`src/rtl/imem_loader.sv`:
```
// imem_loader: byte-stream program loader for the 256 x 32-bit instruction
// store. Assembles big-endian words, writes consecutive addresses from a base,
// and holds the CPU in reset for the duration of the load.
module imem_loader #(
  parameter int unsigned ADDR_W = 8,
  parameter int unsigned DATA_W = 32
) (
  input  logic              IMEM_LOADER_clk,
  input  logic              IMEM_LOADER_rst_n,
  input  logic              IMEM_LOADER_start,
  input  logic [ADDR_W-1:0] IMEM_LOADER_base_addr,
  input  logic [ADDR_W:0]   IMEM_LOADER_word_count,
  input  logic              IMEM_LOADER_abort,
  input  logic              IMEM_LOADER_byte_valid,
  input  logic [7:0]        IMEM_LOADER_byte_data,
  output logic              IMEM_LOADER_byte_ready,
  output logic              IMEM_LOADER_wr_en,
  output logic [ADDR_W-1:0] IMEM_LOADER_wr_addr,
  output logic [DATA_W-1:0] IMEM_LOADER_wr_data,
  output logic              IMEM_LOADER_busy,
  output logic              IMEM_LOADER_cpu_hold,
  output logic              IMEM_LOADER_done,
  output logic [DATA_W-1:0] IMEM_LOADER_checksum,
  output logic [ADDR_W:0]   IMEM_LOADER_words_written
);

  typedef enum logic [1:0] {
    S_IDLE,
    S_RECV,
    S_WRITE,
    S_DONE
  } state_t;

  state_t              state_q, state_d;
  logic [ADDR_W-1:0]   addr_q;
  logic [ADDR_W:0]     count_q;
  logic [1:0]          byte_cnt_q;
  logic [DATA_W-1:0]   word_q;
  logic [DATA_W-1:0]   checksum_q;
  logic [ADDR_W:0]     words_q;
  logic [ADDR_W-1:0]   last_addr_q;
  logic [DATA_W-1:0]   last_data_q;
  logic                accept;
  logic [ADDR_W:0]     words_inc;

  assign words_inc = words_q + 1'b1;

  // Next-state decode and per-state output strobes.
  always_comb begin
    state_d                = state_q;
    IMEM_LOADER_byte_ready = 1'b0;
    IMEM_LOADER_busy       = 1'b0;
    IMEM_LOADER_done       = 1'b0;
    IMEM_LOADER_wr_en      = 1'b0;
    accept                 = 1'b0;
    case (state_q)
      S_IDLE: begin
        if (IMEM_LOADER_start) begin
          state_d = (IMEM_LOADER_word_count != '0) ? S_RECV : S_DONE;
        end
      end
      S_RECV: begin
        IMEM_LOADER_busy       = 1'b1;
        IMEM_LOADER_byte_ready = 1'b1;
        if (IMEM_LOADER_abort) begin
          state_d = S_IDLE;
        end else begin
          accept = IMEM_LOADER_byte_valid;
          if (IMEM_LOADER_byte_valid && (byte_cnt_q == 2'd3)) begin
            state_d = S_WRITE;
          end
        end
      end
      S_WRITE: begin
        IMEM_LOADER_busy = 1'b1;
        if (IMEM_LOADER_abort) begin
          state_d = S_IDLE;
        end else begin
          IMEM_LOADER_wr_en = 1'b1;
          state_d = (words_inc == count_q) ? S_DONE : S_RECV;
        end
      end
      S_DONE: begin
        IMEM_LOADER_done = 1'b1;
        state_d          = S_IDLE;
      end
      default: state_d = S_IDLE;
    endcase
  end

  // State register plus load datapath: parameters, word assembly, write bookkeeping.
  always_ff @(posedge IMEM_LOADER_clk) begin
    if (!IMEM_LOADER_rst_n) begin
      state_q     <= S_IDLE;
      addr_q      <= '0;
      count_q     <= '0;
      byte_cnt_q  <= '0;
      word_q      <= '0;
      checksum_q  <= '0;
      words_q     <= '0;
      last_addr_q <= '0;
      last_data_q <= '0;
    end else begin
      state_q <= state_d;
      case (state_q)
        S_IDLE: begin
          if (IMEM_LOADER_start && (IMEM_LOADER_word_count != '0)) begin
            addr_q     <= IMEM_LOADER_base_addr;
            count_q    <= IMEM_LOADER_word_count;
            checksum_q <= '0;
            words_q    <= '0;
            byte_cnt_q <= '0;
          end
        end
        S_RECV: begin
          if (IMEM_LOADER_abort) begin
            byte_cnt_q <= '0;
          end else if (accept) begin
            word_q     <= {word_q[DATA_W-9:0], IMEM_LOADER_byte_data};
            byte_cnt_q <= byte_cnt_q + 2'd1;
          end
        end
        S_WRITE: begin
          byte_cnt_q <= '0;
          if (!IMEM_LOADER_abort) begin
            checksum_q  <= checksum_q ^ word_q;
            words_q     <= words_inc;
            addr_q      <= addr_q + 1'b1;
            last_addr_q <= addr_q;
            last_data_q <= word_q;
          end
        end
        default: ;
      endcase
    end
  end

  // addr_q advances and word_q refills after the write, so the write port
  // shows the live values only while strobing and the captured copy otherwise.
  always_comb begin
    IMEM_LOADER_wr_addr       = IMEM_LOADER_wr_en ? addr_q : last_addr_q;
    IMEM_LOADER_wr_data       = IMEM_LOADER_wr_en ? word_q : last_data_q;
    IMEM_LOADER_cpu_hold      = IMEM_LOADER_busy;
    IMEM_LOADER_checksum      = checksum_q;
    IMEM_LOADER_words_written = words_q;
  end

endmodule
```
`config.mk`:
```
export PLATFORM = asap7
export DESIGN_NAME = imem_loader
export DESIGN_NICKNAME = d
export VERILOG_FILES = /design/src/rtl/imem_loader.sv
export SDC_FILE = /design/constraint.sdc
export NUM_CORES = 1
export LEC_CHECK = 0
export BUFFER_PORTS_ARGS = -buffer_cell BUFx3_ASAP7_75t_R
export CAP_MARGIN = 15
export CORE_ASPECT_RATIO = 1.5
export CORE_MARGIN = 1.2
export CORE_UTILIZATION = 40
export CORNER = TC
export DETAILED_ROUTE_END_ITERATION = 8
export GPL_ROUTABILITY_DRIVEN = 0
export SYNTH_ARGS = -nofsm -noshare
export SYNTH_HDL_FRONTEND = slang
export SYNTH_SLANG_ARGS = --single-unit
export TNS_END_PERCENT = 30
```
`constraint.sdc`:
```
# times in ps, capacitances in fF
create_clock -name IMEM_LOADER_clk -period 290 [get_ports IMEM_LOADER_clk]
set_input_delay 29 -clock IMEM_LOADER_clk [delete_from_list [all_inputs] [get_ports IMEM_LOADER_clk]]
set_output_delay 29 -clock IMEM_LOADER_clk [all_outputs]
set_load 5 [all_outputs]
```
==> qor.yml, run 1 <==
cp-end-kind: "output port"
holdCritPathClass: "input port to flip-flop"
failed_checks: "negative setup slack"
crit_type: "flip-flop to output port"
slowest_stage: "DFFHQNx1"
layout_setup_ws_ps: -63.7
root_buffer: "BUFx4"
grt_first_pass_wirelength_um: 3350
tightest_slew_ps: 104
p_int_uw: 1150
pwr-share-clk: 0.330
syn_to_final_growth_pct: 27.4
drt-m2-wl_um: 761
drt_iter0_drc: 115
clk_pin_slew_ps: 14
wl_per_cell_um: 2.10
period_needed_ps: 354
cts_tree: "built"
p_sw_frac: 0.288
slew_violations: 0
ctsHtreeMaxLevel: 4
cts_buffers: 17
drtPass1Iterations: 4
powerDensity_nw_per_um2: 13800
switchingPower_uw: 465
status: "finished, violations left"
hold_viol_final: 0
crit_start: "state_q[0]$_SDFFE_PN0P_"
die_h_um: 21.0
post-dp-hpwl_um: 1480
timing.fmax_mhz: 2830
synth_seq_cells: 134
setup_viol: 43
whs_ps: 4.42
first_global_vias: 6686
cts_buffer_depth: 2
die_w_um: 14.8
syn_inst: 717
cpMostUsedCell: "BUFx6f"
cp.arrival_ps: 325
leakage_uw: 0.127
viasPerCell: 6.71
vias: 6941
yosysSeqAreaShare: 0.426
insertion_delay_ps: 83
route.m4.wl_um: 180
max-vdd-ir-drop_uv: 3970
max_stage_delay_ps: 59
final.period_utilization: 1.22
synth.cell_area_um2: 91.8
wl_m3_um: 1160
max-cap-violations: 0
yosysWarnings: 1
overflow: 0
start_kind: "flip-flop"
rr_endpoint: "IMEM_LOADER_checksum[19]$_SDFFE_PN0P_"
pwr-share-comb: 0.271
synth_nets: 747
fin_nets: 917
min_from: "IMEM_LOADER_base_addr[4]"
num_rows: 68
rr_worst_depth: 8
path_depth: 7
worstPathMaxFanout: 5
rsz0062_at_grt: "true"
max-slew-margin-rel: 0.675
fin_setup_tns_ps: -2411
clkSinkCount: 134
track_usage: 0.0861
detail-route-antenna-nets: 0
io_buffers: 115
worstPathRequired_ps: 261
netlist-cell-type-count: 37
async_flop_share: 0
drcViolationCount: 0
antenna_cells: 0
ioPinCount: 116
crit_chain: "INVx2 > OR3x2 > BUFx6f > BUFx16f > NAND2x1 > OA21x2 > BUFx6f"
reg2reg_from: "state_q[0]$_SDFFE_PN0P_"
crit_path_end: "IMEM_LOADER_wr_data[18]"
routed_wl_um: 2180
start_util: 0.406
dominantRegCellSynth: "DFFHQNx1"
core-area_um2: 226
die_area_um2: 309
seqPwrFrac: 0.399
r2r_slack_ps: 6
fin_skew_ps: 5.14
final_layout_size_suffix_gt1_frac: 0.477
crit_family: "buffers and inverters"
grt_max_degree: 58
cp_num_buf_inv: 4
synth.avg_cell_area_um2: 0.128
-- what timing repair did --
item,CTS,global route
hold endpoints to repair,27,0
setup buffers,5,1
hold buffers,44,0
pin swaps,1,1
resized for setup,26,31
cloned,3,3
endpoints found under the setup margin,43,71
-- power groups by stage --
| stage | Sequential (uW) | Combinational [uW] | Clock (uW) |
|---|---|---|---|
| 2_1_floorplan | 658 | 309 | 0 |
| 3_3_place_gp | 662 | 388 | 0 |
| 3_5_place_dp | 662 | 390 | 0 |
| 4_1_cts | 646 | 421 | 540 |
| 5_1_grt | 648 | 457 | 557 |
| 6_report | 646 | 438 | 534 |
-- cell usage after synthesis, drive strengths merged (7+ instances only) --
library cell / instances / area share
DFFHQN: 134 / 0.43
INV: 83 / 0.040
NAND2: 82 / 0.078
AND2: 57 / 0.054
OR3: 54 / 0.052
BUF: 50 / 0.050
OA211: 46 / 0.058
OA21: 45 / 0.050
AND3: 38 / 0.039
AO21: 36 / 0.034
AOI21: 18 / 0.023
OAI21: 13 / 0.017
NOR2: 11 / 0.011
OR2: 10 / 0.0095
OR4: 7 / 0.0078
XNOR2: 7 / 0.012
-- stage by stage --
step                total power [uW]  instances  cell area, um^2  utilization  worst slack (ps)
floorplan                        966        717             91.8            -              6.94
global placement                1050        948              105        0.463              17.7
detailed placement              1050        948              105        0.463              15.7
CTS                             1610       1031              115        0.508             -61.8
global route                    1660       1035              117        0.517             -77.1
finish                          1620       1035              117        0.517             -63.7
-- worst min path at each step --
stage / end / slack, ps / cells after the start
finish: addr_q[4]$_SDFFE_PN0P_ / 4 / 5
global route: addr_q[4]$_SDFFE_PN0P_ / 1 / 5
CTS: addr_q[4]$_SDFFE_PN0P_ / 1 / 5
global placement: word_q[4]$_SDFFE_PN0P_ / 63 / 2
floorplan: word_q[2]$_SDFFE_PN0P_ / 48 / 1
detailed placement: word_q[4]$_SDFFE_PN0P_ / 64 / 2
-- cell type report --
type / instances / area [um^2]
repair buffers: 201 / 20.3
flip-flops and latches: 134 / 39.1
inverters: 83 / 3.69
clock inverters: 1 / 0.0729
fillers: 1205 / 109
well taps: 136 / 3.97
clock buffers: 30 / 4.84
multi-input cells: 450 / 45.0
-- kinds of logic (layout without fill, tap and decap cells) --
logic type,Yosys count,count (layout),synth area share
and+or+nand+nor,270,270,0.265
buffers and inverters,133,315,0.0901
xor gates and xnor gates,9,9,0.0157
AOI/OAI and AO/OA,171,171,0.203
DFF,134,134,0.426
-- layer usage --
metal | part of all wire | track usage
M2 | 0.35 | 0.167
M3 | 0.53 | 0.193
M4 | 0.083 | 0.0292
M5 | 0.035 | 0.0261
M6 | 0 | 0
M7 | 0 | 0
-- registers in the layout, indices dropped and copies added, names as in the netlist --
register                   cells
IMEM_LOADER_words_written      9
count_q                        9
last_addr_q                    8
state_q                        2
addr_q                         8
last_data_q                   32
byte_cnt_q                     2
word_q                        32
IMEM_LOADER_checksum          32
-- cells in the final DEF, fill, tap and decap left out, types with 2 or more instances in the layout --
cell type,count
AOI21x1,18
OR5x1,2
DFFHQNx1,134
AND4x1,3
NAND2x2,8
AND2x2,57
OR3x1,53
OA211x2,46
AND3x2,15
OR2x2,9
XOR2x2,2
NOR2x1,10
BUFx12f,3
BUFx16f,3
BUFx8,2
OAI22x1,2
AO21x1,36
OR4x1,7
OAI21x1,13
AND3x1,23
BUFx2,51
BUFx4f,23
NAND2x1,74
AO32x1,4
BUFx6f,18
INVx1,81
BUFx10,19
AND5x1,5
BUFx3,110
OA21x2,45
XNOR2x2,7
-- worst reg2reg max path, delay by kind of cell (launching register included) --
family                 cells  stage delay, ps
AO/OA/AOI/OAI              1              23
flip-flops                 1              59
buffers and inverters      4              80
AND/OR/NAND/NOR            3             107
No activity file was read; power rests on OpenSTA's default activity.
==> run 2: changes to the inputs <==
Settings changed: CORE_UTILIZATION 40 to 52, PLACE_DENSITY from default to 0.78.
==> run 2 against run 1 <==
  * The flow still finishes with violations (negative setup slack)
  * Worst hold slack lost 0.18 ps
  * Cell count fell by 1.9%
  * Via count is 1.6% higher
  * Largest power group unchanged
==> qor.yml, run 2 (synthesized netlist as in run 1, its figures left out) <==
status: "finished, violations left"
failed_checks: "negative setup slack"
insertion_delay_ps: 84  # about the same
pwr-share-clk: 0.311  # -0.019
stdcell_area_um2: 118  # +1.1%
seqPwrFrac: 0.402  # +0.003
cts_tree: "built"
final_common_cell: "DFFHQNx1"
crit_type: "flip-flop to output port"
overflow: 0  # unchanged
leakage_uw: 0.133  # +4.1%
hold_viol_final: 0  # unchanged
rsz0062_at_grt: "true"
drcViolationCount: 0  # unchanged
start_util: 0.534  # +0.127
max-slew-margin-rel: 0.555  # -0.120
track_usage: 0.105  # +0.0185
routed_wl_um: 2150  # -1.4%
place_ws_ps: 10.4  # -5.34 ps
grt_first_pass_wirelength_um: 3350  # about the same
final.period_utilization: 1.17  # -0.0458
vias: 7052  # +1.6%
ctsHtreeMaxLevel: 4  # unchanged
num_rows: 59  # -13%
post-dp-hpwl_um: 1450  # -2.0%
switchingPower_uw: 484  # +4.0%
dpl_cell_area_um2: 104  # -0.73%
whs_ps: 4.24  # -0.179 ps
fin_skew_ps: 4.93  # -0.213 ps
p_int_uw: 1130  # -2.4%
drtPass1Iterations: 4  # unchanged
die_area_um2: 247  # -20%
clkSinkCount: 134  # unchanged
clk_pin_slew_ps: 14  # about the same
antenna_cells: 0  # unchanged
cp.arrival_ps: 311  # -13 ps
viasPerCell: 6.95  # +3.6%
layout_setup_ws_ps: -50.4  # +13.3 ps
root_buffer: "BUFx4"
tightest_slew_ps: 142  # +38.3 ps
powerDensity_nw_per_um2: 13600  # -1.6%
worstPathRequired_ps: 261  # about the same
cp-end-kind: "output port"
final_layout_size_suffix_gt1_frac: 0.486  # +0.00887
die_h_um: 18.7  # -11%
worstPathMaxFanout: 8  # +3
post-route-util: 0.687  # +0.170
core-area_um2: 172  # -24%
timing.fmax_mhz: 2940  # +3.9%
die_w_um: 13.2  # -10%
drt_iter0_drc: 100  # -13%
fin_nets: 916  # -0.11%
wl_m3_um: 1170  # +1.6%
p_sw_frac: 0.301  # +0.0132
max-cap-violations: 0  # unchanged
route.m4.wl_um: 172  # -4.4%
ioPinCount: 116  # unchanged
first_global_vias: 6679  # -0.10%
period_needed_ps: 340  # -13.3 ps
io_buffers: 115  # unchanged
drt-m2-wl_um: 723  # -5.0%
final_cell_mix: "DFFHQNx1, BUFx3, INVx1"
max-vdd-ir-drop_uv: 6820  # +72%
slew_violations: 0  # unchanged
setup_viol: 89  # +110%
detail-route-antenna-nets: 0  # unchanged
holdCritPathClass: "input port to flip-flop"
cts_buffers: 17  # unchanged
pwr-share-comb: 0.287  # +0.016
cts_buffer_depth: 2  # unchanged
grt_max_degree: 76  # +31%
wl_per_cell_um: 2.11  # +0.52%
syn_to_final_growth_pct: 28.8
start_kind: "flip-flop"
run 2: cell types whose count changed in the layout (fill, tap and decap cells not counted), sizes merged:
cell and delta:
BUF -8, INV +6
run 2: final timing paths:
kind                                    start                                   endpoint  slack [ps]  depth (start not counted)
setup reg to reg      state_q[1]$_SDFFE_PN0P_  IMEM_LOADER_words_written[2]$_SDFFE_PN0P_         -17                          9
hold reg to reg   last_addr_q[4]$_SDFFE_PN0P_                last_addr_q[4]$_SDFFE_PN0P_          68                          2
hold / removal       IMEM_LOADER_base_addr[4]                     addr_q[4]$_SDFFE_PN0P_           4                          5
setup / recovery      state_q[1]$_SDFFE_PN0P_                    IMEM_LOADER_wr_data[29]         -50                          7
run 2: cell type report:
class / count / area, um^2
clock buffer: 23 / 3.98
clock inverter: 7 / 0.569
fill: 845 / 53.8
inverter: 83 / 3.76
multi-input combinational: 450 / 46.2
sequential: 134 / 39.1
tap: 118 / 3.44
timing repair buffer: 200 / 21.3
run 2: timing repair:
item / CTS / global route
pin swaps: 25 / 15
endpoints found under the hold margin: 31 / 0
hold buffers: 44 / 0
setup endpoints to repair: 43 / 100
gates resized for setup: 82 / 40
setup buffers: 8 / 1
cloned: 3 / 1
run 2: routing by layer:
metal / global-route usage / part of all wire / up-vias
M5: 0.0297 / 0.034 / 0
M3: 0.240 / 0.55 / 410
M1: - / - / 2734
M4: 0.0320 / 0.080 / 86
M2: 0.202 / 0.34 / 3822
M7: 0 / 0 / -
M6: 0 / 0 / 0
run 2: power groups by stage:
stage	sequential (uW)	clock [uW]	combinational (uW)
after global routing	649	520	479
after CTS	646	502	443
after global placement	662	0	384
final	647	500	462
after floorplan	658	0	309
after detailed placement	663	0	387
run 2: stage by stage:
step	TNS [ps]	cells	total power [uW]
final	-2466	1015	1610
after global routing	-2956	1015	1650
after CTS	-1939	1013	1590
after detailed placement	0	928	1050
after global placement	0	928	1050
after floorplan	0	717	966
run 2: worst max-delay path, stage by stage, from the launching register on:
cell and delay [ps]:
DFFHQNx1 62, OR3x2 47, BUFx12f 25, INVx8 12
BUFx12f 18, AND2x4 20, AOI21x1 10, BUFx3 27
==> run 3: changes to the inputs <==
Settings changed: CELL_PAD_IN_SITES_DETAIL_PLACEMENT from default to 1, CELL_PAD_IN_SITES_GLOBAL_PLACEMENT from default to 2, CORE_UTILIZATION 52 to 33, PLACE_DENSITY 0.78 to default, PLACE_DENSITY_LB_ADDON from default to 0.1.
==> run 3 against run 2 <==
  * The run still ends with negative setup slack unresolved
  * Design area rose by 1.6%
  * Combinational power fell by 0.9%
  * Cell count up 5.2%
  * Worst setup slack lost 12 ps
  * Global-route usage is 2.3 points lower
  * Non-clock buffer count rose by 19
  * Sequential power barely moved
  * Routed wire length increased by 15%
  * Critical path type unchanged
==> qor.yml, run 3 (synthesized netlist as in run 1, its figures left out) <==
max-slew-margin-rel: 0.706  # +0.151
routed_wl_um: 2470  # +15%
final_layout_size_suffix_gt1_frac: 0.497  # +0.0107
die_w_um: 16.0  # +21%
cp_num_buf_inv: 5  # +1
insertion_delay_ps: 86  # +2 ps
start_util: 0.334  # -0.199
viasPerCell: 6.50  # -6.4%
max_stage_delay_ps: 59  # -3 ps
pwr-share-comb: 0.271  # -0.016
clk_pin_slew_ps: 15  # about the same
p_sw_frac: 0.293  # -0.00800
tightest_slew_ps: 94.0  # -48.4 ps
track_usage: 0.0816  # -0.0230
cts_buffer_depth: 2  # unchanged
ctsHtreeMaxLevel: 4  # unchanged
start_kind: "flip-flop"
die_area_um2: 366  # +48%
drcViolationCount: 0  # unchanged
antenna_cells: 0  # unchanged
core-area_um2: 274  # +60%
switchingPower_uw: 494  # +1.9%
failed_checks: "negative setup slack"
drt_iter0_drc: 150  # +50%
first_global_vias: 6992  # +4.7%
timing.fmax_mhz: 2840  # -3.4%
wl_per_cell_um: 2.31  # +9.5%
fin_cells: 1068  # +5.2%
cp.arrival_ps: 323  # +12 ps
overflow: 0  # unchanged
post-dp-hpwl_um: 1700  # +17%
fin_skew_ps: 6.39  # +1.46 ps
detail-route-antenna-nets: 0  # unchanged
dp.cells: 967  # +4.2%
pwr-share-clk: 0.346  # +0.035
powerDensity_nw_per_um2: 14000  # +3.1%
grt_first_pass_wirelength_um: 3790  # +13%
crit_family: "buffers and inverters"
worstPathRequired_ps: 261  # about the same
worstPathMaxFanout: 6  # -2
clkSinkCount: 134  # unchanged
max-vdd-ir-drop_uv: 4540  # -33%
crit_type: "flip-flop to output port"
seqPwrFrac: 0.383  # -0.019
p_int_uw: 1190  # +5.9%
drtPass1Iterations: 4  # unchanged
ioPinCount: 116  # unchanged
setup_viol: 75  # -16%
hold_viol_final: 0  # unchanged
finalPower_uw: 1690  # +4.7%
cp-end-kind: "output port"
fin_nets: 935  # +2.1%
crit_chain: "INVx2 > OR3x2 > BUFx6f > INVx6 > BUFx12f > AND2x4 > AOI21x1 > BUFx3"
max-cap-violations: 0  # unchanged
period_needed_ps: 352  # +11.9 ps
die_h_um: 22.8  # +22%
layout_setup_ws_ps: -62.3  # -11.9 ps
status: "finished, violations left"
io_buffers: 115  # unchanged
cts_tree: "built"
syn_to_final_growth_pct: 30.9
root_buffer: "BUFx4"
rsz0062_at_grt: "true"
vias: 6945  # -1.5%
holdCritPathClass: "input port to flip-flop"
final_cell_mix: "DFFHQNx1, BUFx3, INVx1"
leakage_uw: 0.133  # +0.11%
grt_max_degree: 39  # -49%
final.period_utilization: 1.21  # +0.0409
slowest_stage: "DFFHQNx1"
cts_buffers: 17  # unchanged
slew_violations: 0  # unchanged
num_rows: 75  # +27%
final_common_cell: "DFFHQNx1"
-- run 3: cell types whose count changed in the layout (fill, tap and decap cells not counted), sizes merged --
cell | previous run | this run
BUF | 223 | 248
INV | 90 | 86
-- run 3: per-layer routing --
metal,wire (um),vias to the layer above,GRT usage,share of wire
M5,75,0,0.0250,0.030
M2,912,3841,0.158,0.37
M4,131,76,0.0279,0.053
M3,1350,254,0.183,0.55
M6,0,0,0,0
M7,0,-,0,0
M1,-,2774,-,-
-- run 3: worst paths after layout --
check / start / endpoint / depth (start not counted) / slack (ps)
min: IMEM_LOADER_base_addr[2] / addr_q[2]$_SDFFE_PN0P_ / 4 / 9
max reg2reg: state_q[0]$_SDFFE_PN0P_ / IMEM_LOADER_checksum[7]$_SDFFE_PN0P_ / 9 / -13
max: state_q[0]$_SDFFE_PN0P_ / IMEM_LOADER_wr_data[29] / 8 / -62
min reg2reg: last_data_q[24]$_SDFFE_PN0P_ / last_data_q[24]$_SDFFE_PN0P_ / 2 / 68
-- run 3: per-stage QoR --
stage                     setup TNS (ps)   util  area (um^2)  hold slack (ps)  setup slack [ps]
after floorplan                        0      -         91.8             48.4              6.94
after global placement                 0  0.383          105             63.3              13.8
after detailed placement               0  0.383          105             63.8              8.39
after CTS                          -2211  0.427          117            0.324             -57.7
after global routing               -3623  0.438          120            0.830             -77.7
final                              -2642  0.438          120             8.88             -62.3
-- run 3: final cells by class --
type                       count  area (um^2)
fill                        1743          154
multi-input combinational    450         46.0
inverter                      83         3.73
tap                          150         4.37
clock buffer                  29         5.13
sequential                   134         39.1
clock inverter                 3        0.277
timing repair buffer         219         21.6
-- run 3: timing repair --
item / 4_1_cts / 5_1_grt
setup buffers: 9 / 8
resized for setup: 52 / 47
gates cloned: 2 / 3
pin swaps: 3 / 5
endpoints found under the hold margin: 27 / 1
hold buffers: 47 / 1
endpoints found under the setup margin: 43 / 86
-- run 3: power groups by stage --
stage	Combinational [uW]	Clock, uW	Sequential [uW]
global route	479	610	647
CTS	440	591	644
detailed placement	399	0	661
floorplan	309	0	658
finish	458	583	646
global placement	397	0	661
-- run 3: worst register-to-register path, stage by stage, from the launching register on --
cell      delay, ps
DFFHQNx1         59
INVx2            11
OR3x2            51
BUFx6f           28
INVx6            11
BUFx3            23
OR2x6            27
BUFx6f           25
AO21x1           26
AND3x2           28
